**src/rtl/pmd901_spi_master.sv**
```systemverilog
// pmd901_spi_master: SPI mode-0 transmitter for the PMD901 motor driver.
// Accepts 16-bit speed words on a valid/ready handshake and shifts each one
// out MSB-first as a single csn-framed SPI transfer. park/bend only follow
// their request inputs between frames. fault/ready are 2-flop synchronized.
//
// Ports:
//   clk, rst_n          system clock, async active-low reset
//   tx_data/valid/ready speed-word handshake
//   park_req, bend_req  requested pin states (sampled between frames)
//   csn, spi_clk, mosi  SPI pins (all registered)
//   park, bend          device control pins (registered)
//   fault, ready        async device status inputs
//   fault_sync, ready_sync  synchronized status
//   busy                transfer or inter-frame gap in progress
module pmd901_spi_master #(
    parameter int unsigned CLK_DIV = 4,
    parameter int unsigned CSN_GAP = 4
) (
    input  logic        clk,
    input  logic        rst_n,
    input  logic [15:0] tx_data,
    input  logic        tx_valid,
    output logic        tx_ready,
    input  logic        park_req,
    input  logic        bend_req,
    output logic        csn,
    output logic        spi_clk,
    output logic        mosi,
    output logic        park,
    output logic        bend,
    input  logic        fault,
    input  logic        ready,
    output logic        fault_sync,
    output logic        ready_sync,
    output logic        busy
);

    typedef enum logic [2:0] {StIdle, StSetup, StShift, StHold, StGap} state_e;

    localparam logic [7:0] HalfLast = 8'(CLK_DIV - 1);
    localparam logic [7:0] GapLast  = 8'(CSN_GAP - 1);

    state_e      state_q, state_d;
    logic [7:0]  cnt_q, cnt_d;
    logic [3:0]  fall_q, fall_d;     // falling edges already produced
    // mosi_q holds the current bit; shreg_q holds the bits still to come.
    logic [14:0] shreg_q, shreg_d;
    logic        csn_q, csn_d;
    logic        sclk_q, sclk_d;
    logic        mosi_q, mosi_d;
    logic        park_q, park_d;
    logic        bend_q, bend_d;
    logic        fault_meta_q, fault_sync_q;
    logic        ready_meta_q, ready_sync_q;
    logic        hs;
    logic        cnt_half;

    always_ff @(posedge clk or negedge rst_n) begin
        if (!rst_n) begin
            state_q      <= StIdle;
            cnt_q        <= '0;
            fall_q       <= '0;
            shreg_q      <= '0;
            csn_q        <= 1'b1;
            sclk_q       <= 1'b0;
            mosi_q       <= 1'b0;
            park_q       <= 1'b0;
            bend_q       <= 1'b0;
            fault_meta_q <= 1'b0;
            fault_sync_q <= 1'b0;
            ready_meta_q <= 1'b0;
            ready_sync_q <= 1'b0;
        end else begin
            state_q      <= state_d;
            cnt_q        <= cnt_d;
            fall_q       <= fall_d;
            shreg_q      <= shreg_d;
            csn_q        <= csn_d;
            sclk_q       <= sclk_d;
            mosi_q       <= mosi_d;
            park_q       <= park_d;
            bend_q       <= bend_d;
            fault_meta_q <= fault;
            fault_sync_q <= fault_meta_q;
            ready_meta_q <= ready;
            ready_sync_q <= ready_meta_q;
        end
    end

    always_comb begin
        state_d  = state_q;
        cnt_d    = cnt_q;
        fall_d   = fall_q;
        shreg_d  = shreg_q;
        csn_d    = csn_q;
        sclk_d   = sclk_q;
        mosi_d   = mosi_q;
        park_d   = park_q;
        bend_d   = bend_q;
        tx_ready = (state_q == StIdle) && park_q && ready_sync_q && !fault_sync_q;
        hs       = tx_valid && tx_ready;
        cnt_half = (cnt_q == HalfLast);

        unique case (state_q)
            StIdle: begin
                if (hs) begin
                    shreg_d = tx_data[14:0];
                    mosi_d  = tx_data[15];
                    csn_d   = 1'b0;
                    cnt_d   = '0;
                    state_d = StSetup;
                end else begin
                    park_d = park_req;
                    bend_d = bend_req;
                end
            end
            StSetup: begin
                if (cnt_half) begin
                    cnt_d   = '0;
                    fall_d  = '0;
                    sclk_d  = 1'b1;
                    state_d = StShift;
                end else begin
                    cnt_d = cnt_q + 8'd1;
                end
            end
            StShift: begin
                if (cnt_half) begin
                    cnt_d = '0;
                    if (sclk_q) begin
                        sclk_d = 1'b0;
                        if (fall_q == 4'd15) begin
                            // Last bit stays on mosi through HOLD.
                            state_d = StHold;
                        end else begin
                            fall_d  = fall_q + 4'd1;
                            mosi_d  = shreg_q[14];
                            shreg_d = {shreg_q[13:0], 1'b0};
                        end
                    end else begin
                        sclk_d = 1'b1;
                    end
                end else begin
                    cnt_d = cnt_q + 8'd1;
                end
            end
            StHold: begin
                if (cnt_half) begin
                    cnt_d   = '0;
                    csn_d   = 1'b1;
                    mosi_d  = 1'b0;
                    state_d = StGap;
                end else begin
                    cnt_d = cnt_q + 8'd1;
                end
            end
            StGap: begin
                park_d = park_req;
                bend_d = bend_req;
                if (cnt_q == GapLast) begin
                    cnt_d   = '0;
                    state_d = StIdle;
                end else begin
                    cnt_d = cnt_q + 8'd1;
                end
            end
            default: state_d = StIdle;
        endcase
    end

    assign csn        = csn_q;
    assign spi_clk    = sclk_q;
    assign mosi       = mosi_q;
    assign park       = park_q;
    assign bend       = bend_q;
    assign fault_sync = fault_sync_q;
    assign ready_sync = ready_sync_q;
    assign busy       = (state_q != StIdle);

endmodule

```
**config.mk**
```make
export PLATFORM = asap7
export DESIGN_NAME = pmd901_spi_master
export DESIGN_NICKNAME = d
export VERILOG_FILES = /design/src/rtl/pmd901_spi_master.sv
export SDC_FILE = /design/constraint.sdc
export NUM_CORES = 1
export LEC_CHECK = 0
export BUFFER_PORTS_ARGS = -buffer_cell BUFx2_ASAP7_75t_R
export CORE_UTILIZATION = 64
export CORNER = WC
export CTS_BUF_LIST = BUFx8_ASAP7_75t_R
export DETAILED_ROUTE_END_ITERATION = 10
export GPL_TIMING_DRIVEN = 0
export MAX_ROUTING_LAYER = M5
export PLACE_DENSITY = 0.95
export SLEW_MARGIN = 0
export SYNTH_ARGS = -nofsm -noshare
export SYNTH_HDL_FRONTEND = slang
export SYNTH_SLANG_ARGS = --single-unit
```
**constraint.sdc**
```tcl
# times in ps, capacitances in fF
create_clock -name clk -period 1010 [get_ports clk]
set_input_delay 50.5 -clock clk [delete_from_list [all_inputs] [get_ports clk]]
set_output_delay 50.5 -clock clk [all_outputs]
set_load 1 [all_outputs]
```
== Yosys cells after proc, flatten, opt, wreduce, memory -nomap -nowiden ==
Index checks and enable logic that the tools add are counted.

* Reduce and logical (&&, ||, !) cells: 22
* $add $sub $neg: 2
* Shift-type cells: 0
* Bitwise operators: 0
* $mul: 0
* Multiplexer cells: 37
* Equal/unequal tests: 15
* Order comparisons: 0
* Div/mod/pow operators: 0

{| class="wikitable"
|+ Operator list
! kind !! count
|-
| 2-to-1 mux 15 bit || 4
|-
| case mux 15 bit (2 select lines) || 1
|-
| 2-to-1 mux 3 bit || 7
|-
| inequality test 2 bit (second input constant) || 9
|-
| 2-to-1 mux 4 bit || 4
|-
| 2-to-1 mux 8 bit || 2
|-
| case mux 8 bit (2 select lines) || 1
|-
| case mux 3 bit (5 select lines) || 1
|-
| 2-to-1 mux 1 bit || 11
|-
| AND reduction 5 bit || 2
|-
| nonzero test 2 bit || 5
|-
| adder 8 x 1 -> 8 bit (second input constant) || 1
|-
| == test 8 x 2 -> 1 bit (second input constant) || 1
|-
| case mux 1 bit (2 select lines) || 4
|-
| case mux 4 bit (2 select lines) || 1
|-
| AND reduction 7 bit || 1
|-
| == test 3 x 2 -> 1 bit (second input constant) || 2
|-
| AND reduction 3 bit || 2
|-
| AND reduction 6 bit || 1
|-
| nonzero test 3 bit || 2
|-
| adder 4 x 1 -> 4 bit (second input constant) || 1
|-
| == test 4 bit (second input constant) || 1
|-
| logical AND 1 bit || 4
|-
| AND reduction 2 bit || 2
|-
| other kinds (6) || 6
|}

* Bits in latches: 0
* Word-level logic and storage cells: 89
* RAM bits: 0
* Input port bits: 23
* Flip-flop bits (word level): 39
* Output and inout port bits: 9
* Memory bits (read-only): 0
* Memories kept: 0

== Logic depth before layout (Yosys ltp) ==
Gate-level depths: netlist (run 1).

* Word-level depth: 7
* Depth in mapped cells: 9
* Mapped depth without buffers: 6

== Worst setup path after synthesis (run 1) ==
Ideal clock, no wire load.

* Path kind: register to register
* Start: register fall_q[0]
* End: register shreg_q[14]
* Arrival: 413.0 ps
* Setup time: 37.4 ps
* Slack: 559.6 ps
* Period minus slack after synthesis: 450.4 ps
* Required time: 972.6 ps
* Cell stages (with the launch flop): 7
* Path buffers: 1
* Path through: DFFASRHQNx1 > OR4x1 > OR4x1 > OA211x2 > BUFx6f > OA211x2 > AOI21x1

* Word-level cells in the longest chain between the ends: 3

{| class="wikitable"
|+ RTL lines
! element !! line !! text
|-
| start, declared || 45 || <nowiki>logic [3:0] fall_q, fall_d;</nowiki>
|-
| start signal, assigned || 76 || <nowiki>fall_q <= fall_d;</nowiki>
|-
| == test 4 bit || 132 || <nowiki>if (fall_q == 4'd15) begin</nowiki>
|-
| inequality test 2 bit (no source line) || -- ||
|-
| AND reduction 5 bit (no source line) || -- ||
|-
| end signal, assigned || 77 || <nowiki>shreg_q <= shreg_d;</nowiki>
|-
| end, declared || 47 || <nowiki>logic [14:0] shreg_q, shreg_d;</nowiki>
|}

Every way passes these cells.
A chain may end at the register's enable or synchronous reset.

== Worst setup path in the final report (run 1) ==
* Start: register fall_q[0]
* End: register shreg_q[10]

Same word-level chain as after synthesis.

==> out/results.tsv, run 1 <==
stage	metric	value	unit
grt	vias in the first global route	2151	
logic_synthesis	area share of and/or/nand/nor cells after synthesis	21.5	%
cells_and_area	# diodes	0	
route	1st-pass router iterations	4	
clock_network	CTS tree	done	
clock_network	Post-CTS Resized	0	
timing	Tmin final	483	ps
timing	final hold violation count	0	
logic_synthesis	Syn Inst Count	211	
logic_synthesis	Seq/Total Area, Yosys	46.9	%
timing	Worst Skew	3.25	ps
logic_synthesis	combinational family with the most area after synthesis	simple AND/OR/NAND/NOR gates	
power	switching part of the total	36.7	%
route	post-route ant nets	0	
setup_path	Worst Path Arrival	518	ps
cells_and_area	leading cell type in the layout, fill and taps excluded	BUFx2	
logic_synthesis	unique cell type count in the Yosys netlist	32	
timing	hold_ws	10.3	ps
timing	Worst Tran Pin Value	255	ps
floorplan	die height	9.02	um
setup_path	critical path class	reg2reg	
logic_synthesis	Mean Syn Cell Area	0.149	sq um
floorplan	Die Area	81.3	sq um
power	cell internal pwr	0.000116	W
grt	maximum number of pins on one net before global-route repair	40	
cells_and_area	Core Util, Final	81.5	%
setup_path	critical path launch point type	flop	
power	Clock Power Share	16.2	%
run_status	status	finished clean	
power	Net Sw Power	0.0000674	W
floorplan	Core ar.	47.0	sq um
min_path	Hold Path Stages	2	
clock_network	Worst-Skew Late Latency	67	ps
grt	total gr overflow	0	
power	sequential share of power	36.0	%
cells_and_area	Area growth, synth to finish	21.6	%
setup_path	CP cell instances	OR4x1, OR4x1, OA211x2, BUFx6f, OA211x2, AOI21x1	
clock_network	Clk pin slew, worst setup/hold paths	22	ps
route	via count	2212	
setup_path	Crit path required time	1045	ps
floorplan	Starting Density	67.0	%
job	MaxCap Viol Count	0	
placed_design	Port-buffer cells	31	
setup_path	Worst R2R End	shreg_q[10]	
logic_synthesis	compound-gate portion of the synthesized area	20.7	%
setup_path	reg2reg start	fall_q[0]	
power	leakage power	357	nW
timing	max-slew violations	0	
cells_and_area	share of cells above drive strength 1	33.4	%
power	maximum VDD drop	1310	uV
cells_and_area	most frequent cells in the layout	BUFx2, DFFASRHQNx1, TIEHIx1	
min_path	hold endpoint	ready_meta_q	
logic_synthesis	XOR/XNOR Fraction of Synth Area	3.56	%
clock_network	number of CTS-inserted buffers	5	
min_path	HP Class	in2reg	
grt	global-route wire length before repair	939	um
setup_path	Crit. End Element	flop	
placed_design	detailed placement HPWL	419	um
route	drt total wl	570	um
setup_path	r2r worst-path depth	6	
clock_network	buffers from clock root to sink, at most	2	
setup_path	peak fanout along the critical path	10	
timing	relative slew slack	20.2	%
floorplan	Horiz. Die Dim	9.02	um
route	vias per cell	6.51	
min_path	hold wc startpoint	ready	
setup_path	critical path's slowest cell	DFFASRHQNx1	
logic_synthesis	post-synthesis register bit count	39	
power	pwr/cell area	4800	nW/um^2
floorplan	number of I/O pins	32	
route	Initial DRC Count	78	
clock_network	clk sinks	39	
route	drt wl/cell	1.68	um
logic_synthesis	Post-Syn Area	31.5	sq um
setup_path	flop-to-flop setup slack	527	ps
floorplan	Cell Rows	25	
timing	unrepaired setup endpoints after global routing	false	
cells_and_area	Nets	312	
placed_design	gpl congestion	0.564	
timing	setup TNS	0	ps
timing	period utilization	47.8	%
logic_synthesis	area share of fa/ha/maj cells after synthesis	0	%
power	Comb pwr share	47.8	%
timing	setup violators final	0	
setup_path	Crit path largest cell delay	118	ps
route	DR DRC count	0	
clock_network	Root Buffer	BUFx8	
timing	fmax	2.07	GHz
grt	overall routing resource usage	12.1	%
clock_network	H-tree levels	2	
logic_synthesis	Ys Warns	1	
-- state kept, by name, summed over array words and instances, names as in the netlist --
signal,flops
fault_meta_q,1
ready_meta_q,1
ready_sync,1
fault_sync,1
fall_q,4
mosi,1
cnt_q,8
state_q,3
park,1
bend,1
csn,1
shreg_q,15
spi_clk,1
-- cell families after synthesis --
kind of cell | Yosys count
flops | 39
compound gates | 59
buf+inv | 36
other cells | 1
simple gates | 69
xor+xnor | 7
-- synthesized netlist by cell type --
cell type / number / area share, %
AND2x2: 7 / 1.9
AND3x1: 4 / 1.1
AND3x4: 1 / 0.65
AND4x1: 4 / 1.3
AND5x1: 2 / 0.74
AND5x2: 1 / 0.93
AO21x1: 10 / 2.8
AO32x1: 1 / 0.37
AOI21x1: 17 / 6.3
AOI22x1: 1 / 0.46
BUFx2: 7 / 1.6
BUFx3: 1 / 0.28
BUFx4f: 1 / 0.37
BUFx6f: 3 / 1.4
DFFASRHQNx1: 39 / 47
INVx1: 23 / 3.2
INVx5: 1 / 0.32
NAND2x1: 20 / 5.6
NAND3x1: 1 / 0.51
NOR2x1: 12 / 3.3
NOR3x1: 1 / 0.51
OA211x2: 18 / 6.7
OA21x2: 8 / 2.6
OAI21x1: 3 / 1.1
OAI22x1: 1 / 0.46
OR2x2: 2 / 0.56
OR3x1: 6 / 1.7
OR4x1: 6 / 1.9
OR5x1: 2 / 0.74
TIEHIx1: 1 / 0.14
XNOR2x2: 6 / 3.1
XOR2x2: 1 / 0.51
-- final cells by class --
| type | instances | area (sq um) |
|---|---|---|
| clock buffer | 7 | 1.22 |
| clock inverter | 1 | 0.0437 |
| multi-input combinational | 135 | 14.4 |
| tie | 39 | 1.71 |
| fill | 213 | 8.72 |
| sequential | 39 | 14.8 |
| inverter | 24 | 1.11 |
| buffer | 12 | 1.15 |
| tap | 50 | 1.46 |
| timing repair buffer | 33 | 2.41 |
-- layer usage --
metal	vias to the layer above	GRT usage [%]	wire (um)
M5	0	3.82	23
M2	1191	19.7	191
M3	155	19.3	294
M4	25	2.50	62
M1	841	-	-
M6	0	-	0
M7	-	-	0
-- worst max-delay path, delay by kind of cell (launching register included) --
family          cells  cell delay (ps)
compound gates      3              151
simple gates        2              142
buf+inv             1               38
flops               1              118
-- what timing repair did --
| action | in CTS | in global routing |
|---|---|---|
| hold endpoints to repair | 2 | 0 |
| setup buffers | 0 | 0 |
| hold buffers | 2 | 0 |
-- through the flow --
step | instance area (sq um) | power (W) | worst slack (ps) | instances
floorplan | 33.2 | 0.000139 | 560 | 249
global placement | 36.9 | 0.000151 | 534 | 330
detailed placement | 36.9 | 0.000153 | 531 | 330
CTS | 38.3 | 0.000183 | 530 | 340
global route | 38.3 | 0.000189 | 519 | 340
finish | 38.3 | 0.000184 | 527 | 340
-- power by group through the flow --
stage,Clock [W],Sequential (W),Combinational (W)
after floorplan,0,0.0000648,0.0000744
after CTS,0.0000299,0.0000659,0.0000875
after global routing,0.0000308,0.0000668,0.0000916
after detailed placement,0,0.0000665,0.0000866
final,0.0000297,0.0000661,0.0000879
after global placement,0,0.0000662,0.0000850
-- worst max path at each step --
stage	to	slack, ps	cells past startpoint	startpoint
after floorplan	shreg_q[14]	560	6	fall_q[0]
after global placement	shreg_q[9]	534	6	fall_q[0]
after detailed placement	shreg_q[10]	531	6	fall_q[0]
after CTS	shreg_q[10]	530	6	fall_q[0]
after global routing	shreg_q[10]	519	6	fall_q[0]
final	shreg_q[10]	527	6	fall_q[0]
Power figures use the tool's default switching activity.
==> inputs of run 2 (changes only) <==
--- a/config.mk
+++ b/config.mk
@@ -5,8 +5,9 @@
 export SDC_FILE = /design/constraint.sdc
 export NUM_CORES = 1
 export LEC_CHECK = 0
+export ABC_AREA = 1
 export BUFFER_PORTS_ARGS = -buffer_cell BUFx2_ASAP7_75t_R
-export CORE_UTILIZATION = 64
+export CORE_UTILIZATION = 60
 export CORNER = WC
 export CTS_BUF_LIST = BUFx8_ASAP7_75t_R
 export DETAILED_ROUTE_END_ITERATION = 10
==> constraint.sdc (replaced) <==
# times in ps, capacitances in fF
create_clock -name clk -period 453 [get_ports clk]
set_input_delay 22.65 -clock clk [delete_from_list [all_inputs] [get_ports clk]]
set_output_delay 22.65 -clock clk [all_outputs]
set_load 1 [all_outputs]
==> run 2 against run 1 <==
  * Setup slack worse by 520 ps
  * Register-to-register slack lost 520 ps
  * Total power rose to 2.9 times the previous value
  * Fmax is 9.1% higher
  * Core utilization fell by 5.5 points
  * Non-clock buffer count increased by 17
  * Flip-flop and latch count unchanged
  * Via count grew 14%
==> out/results.tsv, run 2 <==
stage	metric	value	unit	change
clock_network	Root Buffer	BUFx8		unchanged
logic_synthesis	Mean Syn Cell Area	0.138	sq um	was 0.149 sq um
cells_and_area	leading cell type in the layout, fill and taps excluded	BUFx2		unchanged
setup_path	Crit path required time	488	ps	was 1045 ps
grt	global-route wire length before repair	1050	um	was 939 um
route	drt wl/cell	1.49	um	was 1.68 um
setup_path	critical path class	reg2reg		unchanged
timing	unrepaired setup endpoints after global routing	false		unchanged
timing	final hold violation count	0		unchanged
cells_and_area	Multi-input gate area	17.9	sq um	was 14.4 sq um
min_path	hold wc startpoint	tx_data[6]		was ready
floorplan	Core ar.	58.0	sq um	was 47.0 sq um
setup_path	CP cell instances	BUFx4f, NAND2x2, NOR2x2, NAND3x2, NAND2x2, OR2x2, BUFx6f, BUFx12f, OAI21x1		was OR4x1, OR4x1, OA211x2, BUFx6f, OA211x2, AOI21x1
cells_and_area	Largest register FFs	15		unchanged
job	MaxCap Viol Count	0		unchanged
grt	overall routing resource usage	10.8	%	was 12.1%
logic_synthesis	count leader, synth	OAI21x1		was DFFASRHQNx1
route	DR DRC count	0		unchanged
route	via count	2514		was 2212
timing	Worst Skew	3.71	ps	was 3.25 ps
setup_path	cell mode on critical path	NAND2x2		
logic_synthesis	area share of the largest cell type after synthesis	41.2	%	was 46.9%
clock_network	clk sinks	39		unchanged
cells_and_area	fill count	267		was 213
power	pwr/cell area	12000	nW/um^2	was 4800 nW/um^2
grt	maximum number of pins on one net before global-route repair	40		unchanged
logic_synthesis	Seq/Total Area, Yosys	41.2	%	was 46.9%
clock_network	Clk pin slew, worst setup/hold paths	23	ps	was 22 ps
logic_synthesis	Post-Syn Area	35.9	sq um	was 31.5 sq um
floorplan	die height	9.74	um	was 9.02 um
setup_path	crit path launch	state_q[2]		was fall_q[0]
placed_design	gpl congestion	0.568		was 0.564
timing	Worst Tran Pin Value	269	ps	was 255 ps
cells_and_area	registers with the most flip-flops	shreg_q: 15 flops, cnt_q: 8 flops, fall_q: 4 flops		unchanged
cells_and_area	Nets	380		was 312
logic_synthesis	async set-reset flop share out of synthesis	100	%	unchanged
route	drt total wl	617	um	was 570 um
power	leakage power	390	nW	was 357 nW
floorplan	Cell Rows	28		was 25
clock_network	number of CTS-inserted buffers	5		unchanged
route	post-route ant nets	0		unchanged
cells_and_area	FF+latch area	14.8	sq um	unchanged
min_path	HP Class	in2reg		unchanged
cells_and_area	Final Instance Area	44.0	sq um	was 38.3 sq um
grt	total gr overflow	0		unchanged
clock_network	H-tree levels	2		unchanged
setup_path	CP delay by family, top	simple AND/OR/NAND/NOR gates		was compound AO/OA/AOI/OAI gates
route	vias per cell	6.07		was 6.51
timing	hold_ws	5.32	ps	was 10.3 ps
setup_path	critical path's slowest cell	DFFASRHQNx1		unchanged
setup_path	reg2reg start	state_q[2]		was fall_q[0]
placed_design	Port-buffer cells	31		unchanged
placed_design	detailed placement HPWL	453	um	was 419 um
logic_synthesis	Ys Warns	1		unchanged
route	Initial DRC Count	27		was 78
logic_synthesis	post-synthesis register bit count	39		unchanged
clock_network	Worst-Skew Late Latency	67	ps	about the same
timing	worst setup margin	10.8	ps	was 527 ps
cells_and_area	Core Util, Final	76.0	%	was 81.5%
logic_synthesis	Synth Flop Type	DFFASRHQNx1		unchanged
logic_synthesis	leading area contributor after synthesis	DFFASRHQNx1		unchanged
route	1st-pass router iterations	4		unchanged
setup_path	Worst Path Arrival	478	ps	was 518 ps
grt	vias in the first global route	2398		was 2151
placed_design	placed cell area	41.5	sq um	was 36.9 sq um
cells_and_area	# diodes	0		unchanged
clock_network	CTS tree	done		unchanged
timing	period utilization	97.6	%	was 47.8%
setup_path	crit path buf inv count	3		was 1
setup_path	Crit. End Element	flop		unchanged
logic_synthesis	Area contributors post-synth	DFFASRHQNx1, OAI21x1, NOR2x1		was DFFASRHQNx1, OA211x2, AOI21x1
cells_and_area	Area growth, synth to finish	22.6	%	was 21.6%
floorplan	number of I/O pins	32		unchanged
timing	setup violators final	0		unchanged
logic_synthesis	Syn Inst Count	260		was 211
timing	Tmin final	442	ps	was 483 ps
clock_network	buffers from clock root to sink, at most	2		unchanged
setup_path	Crit path largest cell delay	91	ps	was 118 ps
timing	max-slew violations	0		unchanged
logic_synthesis	unique cell type count in the Yosys netlist	29		was 32
setup_path	critical path launch point type	flop		unchanged
setup_path	peak fanout along the critical path	10		unchanged
floorplan	Horiz. Die Dim	9.74	um	was 9.02 um
timing	fmax	2.26	GHz	was 2.07 GHz
cells_and_area	most frequent cells in the layout	BUFx2, OAI21x1, INVx1		was BUFx2, DFFASRHQNx1, TIEHIx1
floorplan	Die Area	94.8	sq um	was 81.3 sq um
run_status	status	finished clean		unchanged
cells_and_area	share of cells above drive strength 1	25.4	%	was 33.4%
logic_synthesis	Post-synth top cells	OAI21x1, INVx1, DFFASRHQNx1, NOR2x1, AO21x1		was DFFASRHQNx1, INVx1, NAND2x1, OA211x2, AOI21x1
power	maximum VDD drop	2950	uV	was 1310 uV
placed_design	Post-Place Setup Slack	-23.0	ps	was 531 ps
floorplan	Starting Density	62.0	%	was 67.0%
timing	relative slew slack	15.9	%	was 20.2%
cells_and_area	Largest Register	shreg_q		unchanged
run 2: worst min-delay path, cell delays in order:
cell     delay (ps)
BUFx2            24
NOR2x1           14
AO21x1           23
OAI21x1          13
run 2: cell type report:
| cell class | instances | area share [%] |
|---|---|---|
| Multi-Input combinational cell | 162 | 40.6 |
| Sequential cell | 39 | 33.6 |
| Timing Repair Buffer | 52 | 8.61 |
| Inverter | 48 | 4.83 |
| Tie cell | 39 | 3.87 |
| Tap cell | 56 | 3.71 |
| Buffer | 10 | 2.52 |
| Clock buffer | 5 | 1.99 |
| Clock inverter | 3 | 0.331 |
run 2: per-layer routing:
layer | routed length (um) | part of all wire (%) | track usage (%)
M7 | 0 | 0 | -
M6 | 0 | 0 | -
M5 | 27 | 4.4 | 3.47
M4 | 43 | 7.0 | 1.60
M3 | 334 | 54 | 17.5
M2 | 211 | 34 | 17.6
run 2: per-stage QoR:
stage	instances	TNS (ps)	power, W
3_3_place_gp	385	-155	0.000442
3_5_place_dp	385	-217	0.000448
5_1_grt	414	0	0.000546
4_1_cts	403	0	0.000511
2_1_floorplan	298	0	0.000409
6_report	414	0	0.000527
run 2: cells by family after synthesis:
| family | after synthesis | share of synthesized area (%) |
|---|---|---|
| AND/OR/NAND/NOR | 75 | 22.4 |
| XOR/XNOR | 1 | 0.446 |
| flip-flops | 39 | 41.2 |
| buffers and inverters | 58 | 8.97 |
| AO/OA/AOI/OAI | 86 | 26.9 |
| other | 1 | 0.122 |
run 2: worst paths after layout:
path	depth (start not counted)	slack, ps	to
worst max-delay path	9	11	shreg_q[0]
worst min-delay path	4	5	shreg_q[6]
worst max register to register	9	11	shreg_q[0]
worst min register to register	1	69	fault_sync
max in group asynchronous	1	328	csn
min in group asynchronous	1	11	ready_sync
run 2: timing repair:
action | 4_1_cts | 5_1_grt
setup buffers | 2 | 11
endpoints found under the setup margin | 10 | 14
pin swaps | 1 | 4
hold buffers | 8 | 0
resized for setup | 1 | 0
endpoints found under the hold margin | 6 | 0
run 2: power breakdown:
group | internal, W | total, W | switching (W)
Clock | 0.0000304 | 0.0000562 | 0.0000257
Combinational | 0.000128 | 0.000325 | 0.000196
Sequential | 0.000121 | 0.000146 | 0.0000249
==> inputs of run 3 (changes only) <==
==> constraint.sdc (replaced) <==
# times in ps, capacitances in fF
create_clock -name clk -period 445 [get_ports clk]
set_input_delay 22.25 -clock clk [delete_from_list [all_inputs] [get_ports clk]]
set_output_delay 22.25 -clock clk [all_outputs]
set_load 1 [all_outputs]
==> run 3 against run 2 <==
  * Non-clock buffer count decreased by 3
  * Wire length decreased by 0.49%
  * Final cell count decreased by 0.72%
  * Sequential power about the same
  * First-iteration DRC count decreased by 11%
  * Largest power group unchanged
  * Critical path type unchanged
  * Global-route usage about the same
  * Design area decreased by 0.50%
==> out/results.tsv, run 3 (synthesis gave the netlist of run 2 again) <==
stage	metric	value	unit	change
clock_network	Root Buffer	BUFx8		unchanged
floorplan	Starting Density	62.0	%	unchanged
cells_and_area	share of cells above drive strength 1	24.8	%	was 25.4%
floorplan	Die Area	94.8	sq um	unchanged
grt	global-route wire length before repair	1050	um	about the same
clock_network	H-tree levels	2		unchanged
grt	total gr overflow	0		unchanged
clock_network	Worst-Skew Late Latency	68	ps	was 67 ps
placed_design	detailed placement HPWL	453	um	unchanged
timing	max-slew violations	0		unchanged
timing	setup violators final	0		unchanged
placed_design	Port-buffer cells	31		unchanged
cells_and_area	FF+latch area	14.8	sq um	unchanged
clock_network	clk sinks	39		unchanged
floorplan	number of I/O pins	32		unchanged
floorplan	Cell Rows	28		unchanged
grt	vias in the first global route	2398		unchanged
clock_network	buffers from clock root to sink, at most	2		unchanged
setup_path	critical path's slowest cell	DFFASRHQNx1		unchanged
route	vias per cell	6.10		was 6.07
setup_path	critical path class	reg2reg		unchanged
clock_network	number of CTS-inserted buffers	5		unchanged
setup_path	crit path buf inv count	2		was 3
clock_network	Clk pin slew, worst setup/hold paths	23	ps	about the same
floorplan	Horiz. Die Dim	9.74	um	unchanged
min_path	HP Class	in2reg		unchanged
cells_and_area	non-filler cells, final	411		was 414
run_status	status	finished clean		unchanged
setup_path	Crit. End Element	flop		unchanged
timing	fmax	2.30	GHz	was 2.26 GHz
setup_path	peak fanout along the critical path	10		unchanged
cells_and_area	most frequent cells in the layout	OAI21x1, BUFx2, INVx1		was BUFx2, OAI21x1, INVx1
power	pwr/cell area	12200	nW/um^2	was 12000 nW/um^2
floorplan	Core ar.	58.0	sq um	unchanged
setup_path	critical path launch point type	flop		unchanged
cells_and_area	Largest register FFs	15		unchanged
setup_path	cell mode on critical path	NOR2x2		was NAND2x2
job	MaxCap Viol Count	0		unchanged
power	maximum VDD drop	3000	uV	was 2950 uV
grt	maximum number of pins on one net before global-route repair	40		unchanged
clock_network	CTS tree	done		unchanged
route	post-route ant nets	0		unchanged
setup_path	Crit path required time	481	ps	was 488 ps
placed_design	placed cells	385		unchanged
setup_path	CP cell instances	NOR2x2, NAND2x2, NOR2x2, AOI21x1, OR2x2, BUFx6f, BUFx12f, OAI21x1		was BUFx4f, NAND2x2, NOR2x2, NAND3x2, NAND2x2, OR2x2, BUFx6f, BUFx12f, OAI21x1
power	Pwr Total	0.000534	W	was 0.000527 W
grt	overall routing resource usage	10.8	%	about the same
timing	period utilization	97.6	%	about the same
power	leakage power	385	nW	was 390 nW
cells_and_area	registers with the most flip-flops	shreg_q: 15 flops, cnt_q: 8 flops, fall_q: 4 flops		unchanged
timing	Worst Tran Pin Value	271	ps	was 269 ps
setup_path	Crit path largest cell delay	120	ps	was 91 ps
timing	relative slew slack	15.5	%	was 15.9%
timing	final hold violation count	0		unchanged
route	drt wl/cell	1.49	um	about the same
cells_and_area	Largest Register	shreg_q		unchanged
cells_and_area	Nets	377		was 380
floorplan	die height	9.74	um	unchanged
placed_design	gpl congestion	0.568		unchanged
cells_and_area	Multi-input gate area	17.9	sq um	unchanged
timing	Tmin final	434	ps	was 442 ps
route	1st-pass router iterations	4		unchanged
cells_and_area	# diodes	0		unchanged
route	Initial DRC Count	24		was 27
route	DR DRC count	0		unchanged
timing	Worst Skew	3.74	ps	was 3.71 ps
cells_and_area	fill count	269		was 267
cells_and_area	leading cell type in the layout, fill and taps excluded	OAI21x1		was BUFx2
route	drt total wl	614	um	was 617 um
setup_path	CP delay by family, top	simple AND/OR/NAND/NOR gates		unchanged
setup_path	Worst Path Arrival	470	ps	was 478 ps
cells_and_area	Area growth, synth to finish	22.0	%	was 22.6%
route	via count	2506		was 2514
## run 3: changes by cell type in the layout (fill, tap and decap cells not counted)
cell	delta
BUFx2	-3
## run 3: worst paths after layout
kind                       cells after the start  slack [ps]          to         start
setup / recovery                               8          11  shreg_q[0]      cnt_q[1]
hold reg to reg                                1          69  fault_sync  fault_meta_q
hold / removal                                 4           5  shreg_q[6]    tx_data[6]
max in group asynchronous                      1         319         csn         rst_n
min in group asynchronous                      1          11  ready_sync         rst_n
setup reg to reg                               8          11  shreg_q[0]      cnt_q[1]
## run 3: per-layer routing
layer	GRT usage, %	wire (um)	vias to the layer above	share of wire [%]
M4	1.60	44	35	7.2
M3	17.5	334	129	54
M1	-	-	977	-
M5	3.47	27	0	4.4
M2	17.6	207	1365	34
M7	-	0	-	0
M6	-	0	0	0
## run 3: report_power, final
group	switching, W	total (W)	internal (W)
sequential	0.0000254	0.000148	0.000123
clock	0.0000262	0.0000572	0.0000310
combinational	0.000199	0.000329	0.000129
total	0.000251	0.000534	0.000283
## run 3: layout make-up
cell class,count,share of cell area [%]
clock buffer,5,2.00
sequential,39,33.7
clock inverter,3,0.333
timing repair buffer,49,8.15
inverter,48,4.86
multi-input combinational,162,40.8
tap,56,3.73
tie,39,3.89
buffer,10,2.53
## run 3: metrics by stage
step | hold slack, ps | instance area (sq um) | setup slack, ps | utilization (%) | setup TNS (ps)
2_1_floorplan | -20.6 | 37.6 | 8.43 | - | 0
5_1_grt | 5.95 | 43.8 | -0.160 | 75.6 | -0.160
6_report | 5.40 | 43.8 | 10.6 | 75.6 | 0
4_1_cts | 4.71 | 43.3 | 1.13 | 74.7 | 0
3_3_place_gp | 29.1 | 41.5 | -24.5 | 71.6 | -235
3_5_place_dp | 29.2 | 41.5 | -31.0 | 71.6 | -297
## run 3: worst reg2reg max path, stage by stage, from the launching register on
cell and delay, ps:
DFFASRHQNx1 120, NOR2x2 49, NAND2x2 30, NOR2x2 37, AOI21x1 39, OR2x2 45, BUFx6f 32, BUFx12f 32
OAI21x1 18
## run 3: repair_timing
action | CTS | global route
setup endpoints to repair | 11 | 15
endpoints found under the hold margin | 6 | 0
hold buffers | 8 | 0
gates resized for setup | 1 | 0
setup buffers | 3 | 7
pin swaps | 2 | 3
gates cloned | 0 | 0
